`src/rtl/input_strobe_fifo.sv`:
```
// Device strobe/ack front end buffering words in a FIFO for the CPU input port.
// Define IN_STROBE_SYNC_EN to pass dev_strobe through a 2-flop synchroniser.
module input_strobe_fifo #(
    parameter int WIDTH = 32,
    parameter int DEPTH = 4
) (
    input  logic             clk,
    input  logic             clr,
    input  logic [WIDTH-1:0] dev_data,
    input  logic             dev_strobe,
    output logic             dev_ack,
    input  logic             in_rd,
    output logic [WIDTH-1:0] inputUnit,
    output logic             in_ready,
    output logic             in_full
);

    localparam int AW = $clog2(DEPTH);
    localparam int CW = AW + 1;

    typedef enum logic [1:0] {
        RST_WAIT = 2'd0,
        IDLE     = 2'd1,
        ACK      = 2'd2
    } state_e;

    state_e           state_q, state_d;
    logic [WIDTH-1:0] mem_q [DEPTH];
    logic [AW-1:0]    wr_ptr_q, wr_ptr_d;
    logic [AW-1:0]    rd_ptr_q, rd_ptr_d;
    logic [CW-1:0]    count_q, count_d;
    logic             strb_s;
    logic             strb_ok;
    logic             push;
    logic             pop;

`ifdef IN_STROBE_SYNC_EN
    logic [1:0] sync_q;
    logic [1:0] sv_q;

    // sv_q marks when sync_q again reflects the live strobe after a clear,
    // so RST_WAIT cannot be fooled by the zeros left in the synchroniser.
    always_ff @(posedge clk) begin
        if (clr) begin
            sync_q <= '0;
            sv_q   <= '0;
        end else begin
            sync_q <= {sync_q[0], dev_strobe};
            sv_q   <= {sv_q[0], 1'b1};
        end
    end

    assign strb_s  = sync_q[1];
    assign strb_ok = sv_q[1];
`else
    assign strb_s  = dev_strobe;
    assign strb_ok = 1'b1;
`endif

    assign in_ready  = (count_q != '0);
    assign in_full   = (count_q == CW'(DEPTH));
    assign dev_ack   = (state_q == ACK);
    assign inputUnit = in_ready ? mem_q[rd_ptr_q] : '0;
    assign pop       = in_rd && in_ready;

    always_comb begin
        state_d = state_q;
        push    = 1'b0;
        unique case (state_q)
            RST_WAIT: begin
                if (!strb_s && strb_ok) state_d = IDLE;
            end
            IDLE: begin
                if (strb_s && !in_full) begin
                    push    = 1'b1;
                    state_d = ACK;
                end
            end
            ACK: begin
                if (!strb_s) state_d = IDLE;
            end
            default: state_d = RST_WAIT;
        endcase
    end

    always_comb begin
        wr_ptr_d = wr_ptr_q + AW'(push);
        rd_ptr_d = rd_ptr_q + AW'(pop);
        count_d  = count_q + CW'(push) - CW'(pop);
    end

    always_ff @(posedge clk) begin
        if (clr) begin
            state_q  <= RST_WAIT;
            wr_ptr_q <= '0;
            rd_ptr_q <= '0;
            count_q  <= '0;
        end else begin
            state_q  <= state_d;
            wr_ptr_q <= wr_ptr_d;
            rd_ptr_q <= rd_ptr_d;
            count_q  <= count_d;
        end
    end

    // Storage needs no clear: the head is gated by count.
    always_ff @(posedge clk) begin
        if (push) mem_q[wr_ptr_q] <= dev_data;
    end

endmodule
```
`config.mk`:
```
export PLATFORM = ihp-sg13g2
export DESIGN_NAME = input_strobe_fifo
export DESIGN_NICKNAME = d
export VERILOG_FILES = /design/src/rtl/input_strobe_fifo.sv
export SDC_FILE = /design/constraint.sdc
export NUM_CORES = 1
export LEC_CHECK = 0
export BUFFER_PORTS_ARGS = -buffer_cell sg13g2_buf_1
export CAP_MARGIN = 10
export CORE_ASPECT_RATIO = 2
export CORE_MARGIN = 24
export CORE_UTILIZATION = 45
export CTS_CLUSTER_DIAMETER = 200
export DETAILED_ROUTE_END_ITERATION = 6
export HOLD_SLACK_MARGIN = 0.12
export PLACE_DENSITY_LB_ADDON = 0.1
export RECOVER_POWER = 25
export REMOVE_ABC_BUFFERS = 1
export SLEW_MARGIN = 40
export SYNTH_ARGS = -nofsm -noshare
export SYNTH_HDL_FRONTEND = slang
export SYNTH_SLANG_ARGS = --single-unit
```
`constraint.sdc`:
```
create_clock -name clk -period 1.2 [get_ports clk]
set_clock_uncertainty 0.1 [all_clocks]
set_input_delay 0.36 -clock clk [delete_from_list [all_inputs] [get_ports clk]]
set_output_delay 0.36 -clock clk [all_outputs]
set_load 0.03 [all_outputs]
```
==> results of run 1 <==
==> kinds of logic (layout without fill, tap and decap cells) <==
family / Yosys count / after routing / synth area share
AO/OA/AOI/OAI: 16 / 16 / 0.0148
buffers and inverters: 38 / 226 / 0.0609
flip-flops: 137 / 137 / 0.571
AND/OR/NAND/NOR: 58 / 58 / 0.0454
other: 1 / 137 / 0.000617
multiplexers: 161 / 161 / 0.303
XOR/XNOR: 4 / 4 / 0.00494
==> cells in the mapped netlist <==
master	instances	area, um2
dfrbpq_1	137	6710
nand2_1	3	21.8
buf_4	4	58.1
tiehi	1	7.26
mux4_1	32	1220
nor2b_1	2	18.1
xor2_1	2	29.0
a22oi_1	1	10.8
xnor2_1	2	29.0
nor2_1	6	43.5
nor3_1	2	18.1
buf_1	11	79.8
buf_16	9	408
o21ai_1	5	45.4
inv_1	4	21.8
nor2_2	1	10.9
a21o_1	3	38.1
nand3b_1	4	50.8
nand3_1	3	27.2
or3_1	1	12.7
a21oi_2	1	14.5
a21oi_1	4	36.3
a221oi_1	2	29.0
and3_1	1	12.7
mux2_1	129	2340
buf_8	4	94.3
and2_1	35	318
buf_2	6	54.4
==> flip-flops by register name, summed over array words and instances, names as in the netlist <==
| signal | cells |
|---|---|
| mem_q | 128 |
| count_q | 3 |
| rd_ptr_q | 2 |
| state_q | 2 |
| wr_ptr_q | 2 |
==> worst max-delay path by stage <==
stage / from / slack (ps) / endpoint / depth (start not counted)
after floorplan: dev_strobe / -1150 / mem_q[1][0] / 4
after CTS: rd_ptr_q[0] / -450 / inputUnit[9] / 5
after detailed placement: dev_strobe / -270 / mem_q[3][16] / 7
after global routing: rd_ptr_q[0] / -490 / inputUnit[2] / 5
final: rd_ptr_q[0] / -420 / inputUnit[2] / 5
after global placement: dev_strobe / -250 / mem_q[3][26] / 7
==> area by class of cell <==
class,count,area share
clock buffer,49,0.0900
clock inverter,9,0.00293
inverter,4,0.00130
multi-input combinational,239,0.260
sequential,137,0.402
tie,137,0.0595
timing repair buffer,164,0.185
==> layer usage <==
layer / share of wire / global-route usage
Metal2: 0.56 / 0.168
Metal5: 0 / 0
Metal4: 0.0092 / 0
Metal3: 0.43 / 0.101
==> through the flow <==
step           utilization  area (um2)
2_1_floorplan            -       12100
3_3_place_gp         0.535       13600
3_5_place_dp         0.535       13600
4_1_cts              0.642       16400
5_1_grt              0.656       16700
6_report             0.656       16700
==> where the power goes <==
group	internal (mW)	total, mW	switching, mW
logic	0.877	1.33	0.457
registers	6.97	7.17	0.201
clock network	3.97	5.64	1.68
==> what timing repair did <==
item	in CTS	in global routing
hold buffers	14	1
endpoints found under the setup margin	85	165
gates resized for setup	122	35
pin swaps	16	15
setup buffers	17	4
hold endpoints to repair	23	1
==> run summary, run 1 <==
RSZ-0062 raised after global routing = yes
Metal2 wire length = 11800 um
CP Class = reg -> out
Nets = 768
Final HPWL DP = 15300 um
Metal4 WL post-DR = 191 um
CP Buf/Inv Count = 3
Sequential-to-total area share from yosys stat = 0.571
CP Launch Type = flop
TritonCTS Buffers = 49
IO Pins = 71
Hold Slack = 140 ps
Critical path required time = 740 ps
Share of layout cells above drive strength 1 = 0.206
Mapped Area = 0.0118 mm2
Gpl congestion = 0.507
All-Layer GR Usage = 0.0655
Reg2Reg Depth = 7
Hold Crit Class = in -> reg
Largest net degree at the start of global routing = 17
Die Wd = 162 um
Most frequent cells in the layout = tiehi (137), dfrbpq_1 (136), mux2_1 (129)
LEAKAGE = 717 nW
Vias in the first global route = 4592
Rows = 59
Setup crit end kind = primary output
Max-slew violation count = 0
Setup tns final = -30770 ps
End of the worst hold path = mem_q[1][15]
Most common cell after layout, fill and taps aside = tiehi
FF/Latch Area = 0.00671 mm2
Buffers on Ports = 70
Pins over their fanout limit = 1
Max_cap viols = 0
Filler Cell Count = 1145
Via count = 3974
Synth Instances = 415
Hold path start = dev_data[15]
Residual DRC = 0
Synthesized area per cell = 28.3 um2
Vias per inst = 5.38
Failing checks = max-fanout violations, negative setup slack
Post-Route WL = 20800 um
Slowest cell on crit path = mux4_1
Critical R2R Capture = mem_q[0][22]
Chip Height = 277 um
Min Tclk post-route = 1620 ps
Critical-path cell list = buf_8, buf_2, mux4_1, and2_1, buf_4
Deepest clock path buffer count = 3
Seq cells post-synth = 137
Metal3 Wirelength = 8890 um
Pre-antenna DRT Iters = 4
Routed wire per std cell = 28.2 um
Slew Limit Headroom = 0.910
Status = finished, violations left
Least-Margin Pin Slew = 225 ps
CTS tree = done
Clk sinks = 137
Final period utilization = 1.35
Hold depth = 2
Synth warn = 1
DP Cell Count = 648
Setup WS post-layout = -421 ps
Core area = 0.0255 mm2
DRT antenna net count = 0
Total power = 14.1 mW
Die area = 0.0449 mm2
Worst Path Arrival = 1160 ps
Worst skew pair latency = 360 ps
First-pass GRT wire length = 32800 um
PD cells = 846 mW/mm2
CP max stage delay = 230 ps
Netlist cell types = 28
Dpl ws = -269 ps
Initial antenna violation count = 0
Fmax = 617 MHz
CP top delay family = buffers and inverters
Final hold vios = 0
R2r setup slk = -170 ps
Diode count = 0
R2R Path Start = state_q[1]
Area growth, synth to finish = 42.1%
Max FO, Critical Path = 5
Non-filler cells, final = 739
Multi-input logic area = 0.00434 mm2
Clock transition at path regs = 30 ps
# Taps = 0
Root buffer cell = buf_8
1st-iter DRT viols = 139
Setup Viol. Count Final = 164
Gr ovfl total = 0
Peak supply drop = 0.00687 V
H-tree levels = 5
Initial core utilization = 0.462
No activity file was read; power rests on OpenSTA's default activity.
==> inputs of run 2 (changes only) <==
--- a/config.mk
+++ b/config.mk
@@ -9,8 +9,9 @@
 export CAP_MARGIN = 10
 export CORE_ASPECT_RATIO = 2
-export CORE_MARGIN = 24
+export CORE_MARGIN = 22
 export CORE_UTILIZATION = 45
 export CTS_CLUSTER_DIAMETER = 200
 export DETAILED_ROUTE_END_ITERATION = 6
+export GPL_ROUTABILITY_DRIVEN = 0
 export HOLD_SLACK_MARGIN = 0.12
 export PLACE_DENSITY_LB_ADDON = 0.1
==> constraint.sdc (replaced) <==
create_clock -name clk -period 1.2 [get_ports clk]
set_clock_uncertainty 0.1 [all_clocks]
set_input_delay 0.24 -clock clk [delete_from_list [all_inputs] [get_ports clk]]
set_output_delay 0.24 -clock clk [all_outputs]
set_load 0.03 [all_outputs]
==> run 2 against run 1 <==
The run still ends with max-fanout violations, negative setup slack unresolved. Register-to-register slack worse by 20 ps. First-iteration DRC count up 39%. Utilization up 1.6 points. Setup slack better by 130 ps. Critical path type unchanged. Fmax up 8.6%. Hold slack better by 64 ps. Sequential share of layout area down 1.4 points. Final cell count up 4.6%. Total power up 0.49%. Count of clock-buffer cells in the layout unchanged.
==> run summary, run 2 (synthesis results as in run 1) <==
Setup WS post-layout = -293 ps
Deepest clock path buffer count = 3
Via count = 4072
Dpl ws = -162 ps
GR Metal2 Demand/Resource = 0.191
Diode count = 0
CTS tree = done
CP Buf/Inv Count = 3
CP max stage delay = 230 ps
Min Tclk post-route = 1490 ps
Buffers on Ports = 70
Setup tns final = -28890 ps
Critical-path cell list = buf_8, buf_16, mux4_1, and2_2, buf_8
Largest net degree at the start of global routing = 17
Initial core utilization = 0.456
Post-placement cell area = 0.0138 mm2
Root buffer cell = buf_8
PD cells = 820 mW/mm2
Hold Slack = 204 ps
# Taps = 0
Most common cell after layout, fill and taps aside = tiehi
CP dominant cell by count = buf_8
Worst skew pair latency = 370 ps
Max-slew violation count = 0
Final period utilization = 1.24
Top Registers = mem_q x128, count_q x3
Metal4 WL post-DR = 98 um
Vias per inst = 5.27
Final HPWL DP = 15400 um
Failing checks = max-fanout violations, negative setup slack
RSZ-0062 raised after global routing = yes
Status = finished, violations left
Slowest cell on crit path = mux4_1
R2r setup slk = -190 ps
Initial antenna violation count = 0
Reg2Reg Depth = 9
Critical Path Stages = 5
Residual DRC = 0
TritonCTS Buffers = 49
Vias in the first global route = 4627
DRT antenna net count = 0
Grt peak-use layer = Metal2
Pre-antenna DRT Iters = 4
Nets = 802
Fmax = 670 MHz
Setup Viol. Count Final = 163
DP Cell Count = 658
Critical Path Sink = inputUnit[15]
Pins over their fanout limit = 1
Final core occ = 0.672
Core area = 0.0258 mm2
Least-Margin Pin Slew = 226 ps
CP Class = reg -> out
IO Pins = 71
1st-iter DRT viols = 193
Share of layout cells above drive strength 1 = 0.220
Slew Limit Headroom = 0.910
Metal3 usage = 0.102
Final hold vios = 0
Max reg flops = 128
Die Wd = 158 um
Metal3 Wirelength = 8740 um
Worst Path Arrival = 1150 ps
Gr ovfl total = 0
Launch point of the critical path = rd_ptr_q[0]
Final instance area = 0.0173 mm2
Max FO, Critical Path = 6
R2R Path Start = count_q[1]
All-Layer GR Usage = 0.0708
First-pass GRT wire length = 33200 um
Setup crit end kind = primary output
Peak supply drop = 0.00756 V
Max_cap viols = 0
LEAKAGE = 712 nW
Die area = 0.0432 mm2
Clk sinks = 137
Metal4 Track Usage GR = 0
Area growth, synth to finish = 47.4%
Routed wire per std cell = 27.9 um
CP Launch Type = flop
H-tree levels = 5
Rows = 60
CP top delay family = buffers and inverters
Most frequent cells in the layout = tiehi (137), dfrbpq_1 (132), mux2_1 (129)
Chip Height = 273 um
Non-filler cells, final = 773
Top reg by flops = mem_q
Metal2 wire length = 12700 um
Clock transition at path regs = 30 ps
Total power = 14.2 mW
Critical R2R Capture = mem_q[2][10]
Hold Crit Class = in -> reg
Hold path start = dev_strobe
Post-Route WL = 21500 um
Critical path required time = 860 ps
[run 2: timing repair]
action                                  in CTS  in global routing
setup buffers                               15                  8
endpoints found under the hold margin      137                  0
endpoints found under the setup margin     127                164
hold buffers                                35                  0
resized for setup                          144                 22
pin swaps                                   17                 10
[run 2: worst min-delay path, delay by kind of cell]
kind	cells	cell delay [ps]
AO/OA/AOI/OAI	2	140
buffers and inverters	2	170
AND/OR/NAND/NOR	2	90
[run 2: cell type report]
| type | instances | area, um2 |
|---|---|---|
| clock inverters | 9 | 49.0 |
| clock buffers | 49 | 1500 |
| repair buffers | 198 | 3700 |
| multi-input cells | 239 | 4340 |
| fillers | 1126 | 8470 |
| tie cells | 137 | 994 |
| flip-flops and latches | 137 | 6720 |
| inverters | 4 | 21.8 |
[run 2: how the worst min path moves through the flow]
stage | slack [ps] | end | depth (start not counted)
floorplan | 180 | state_q[0] | 1
detailed placement | 210 | mem_q[1][13] | 1
global placement | 210 | mem_q[1][23] | 1
finish | 200 | state_q[1] | 6
CTS | 150 | state_q[1] | 6
global route | 220 | mem_q[0][31] | 1
[run 2: where the power goes]
group | switching [mW] | internal (mW)
Sequential | 0.206 | 6.97
Combinational | 0.466 | 0.907
Clock | 1.70 | 3.97
[run 2: layer usage]
layer	part of all wire	vias to the layer above
Metal1	-	2240
Metal2	0.59	1810
Metal3	0.41	22
Metal4	0.0046	0
Metal5	0	-
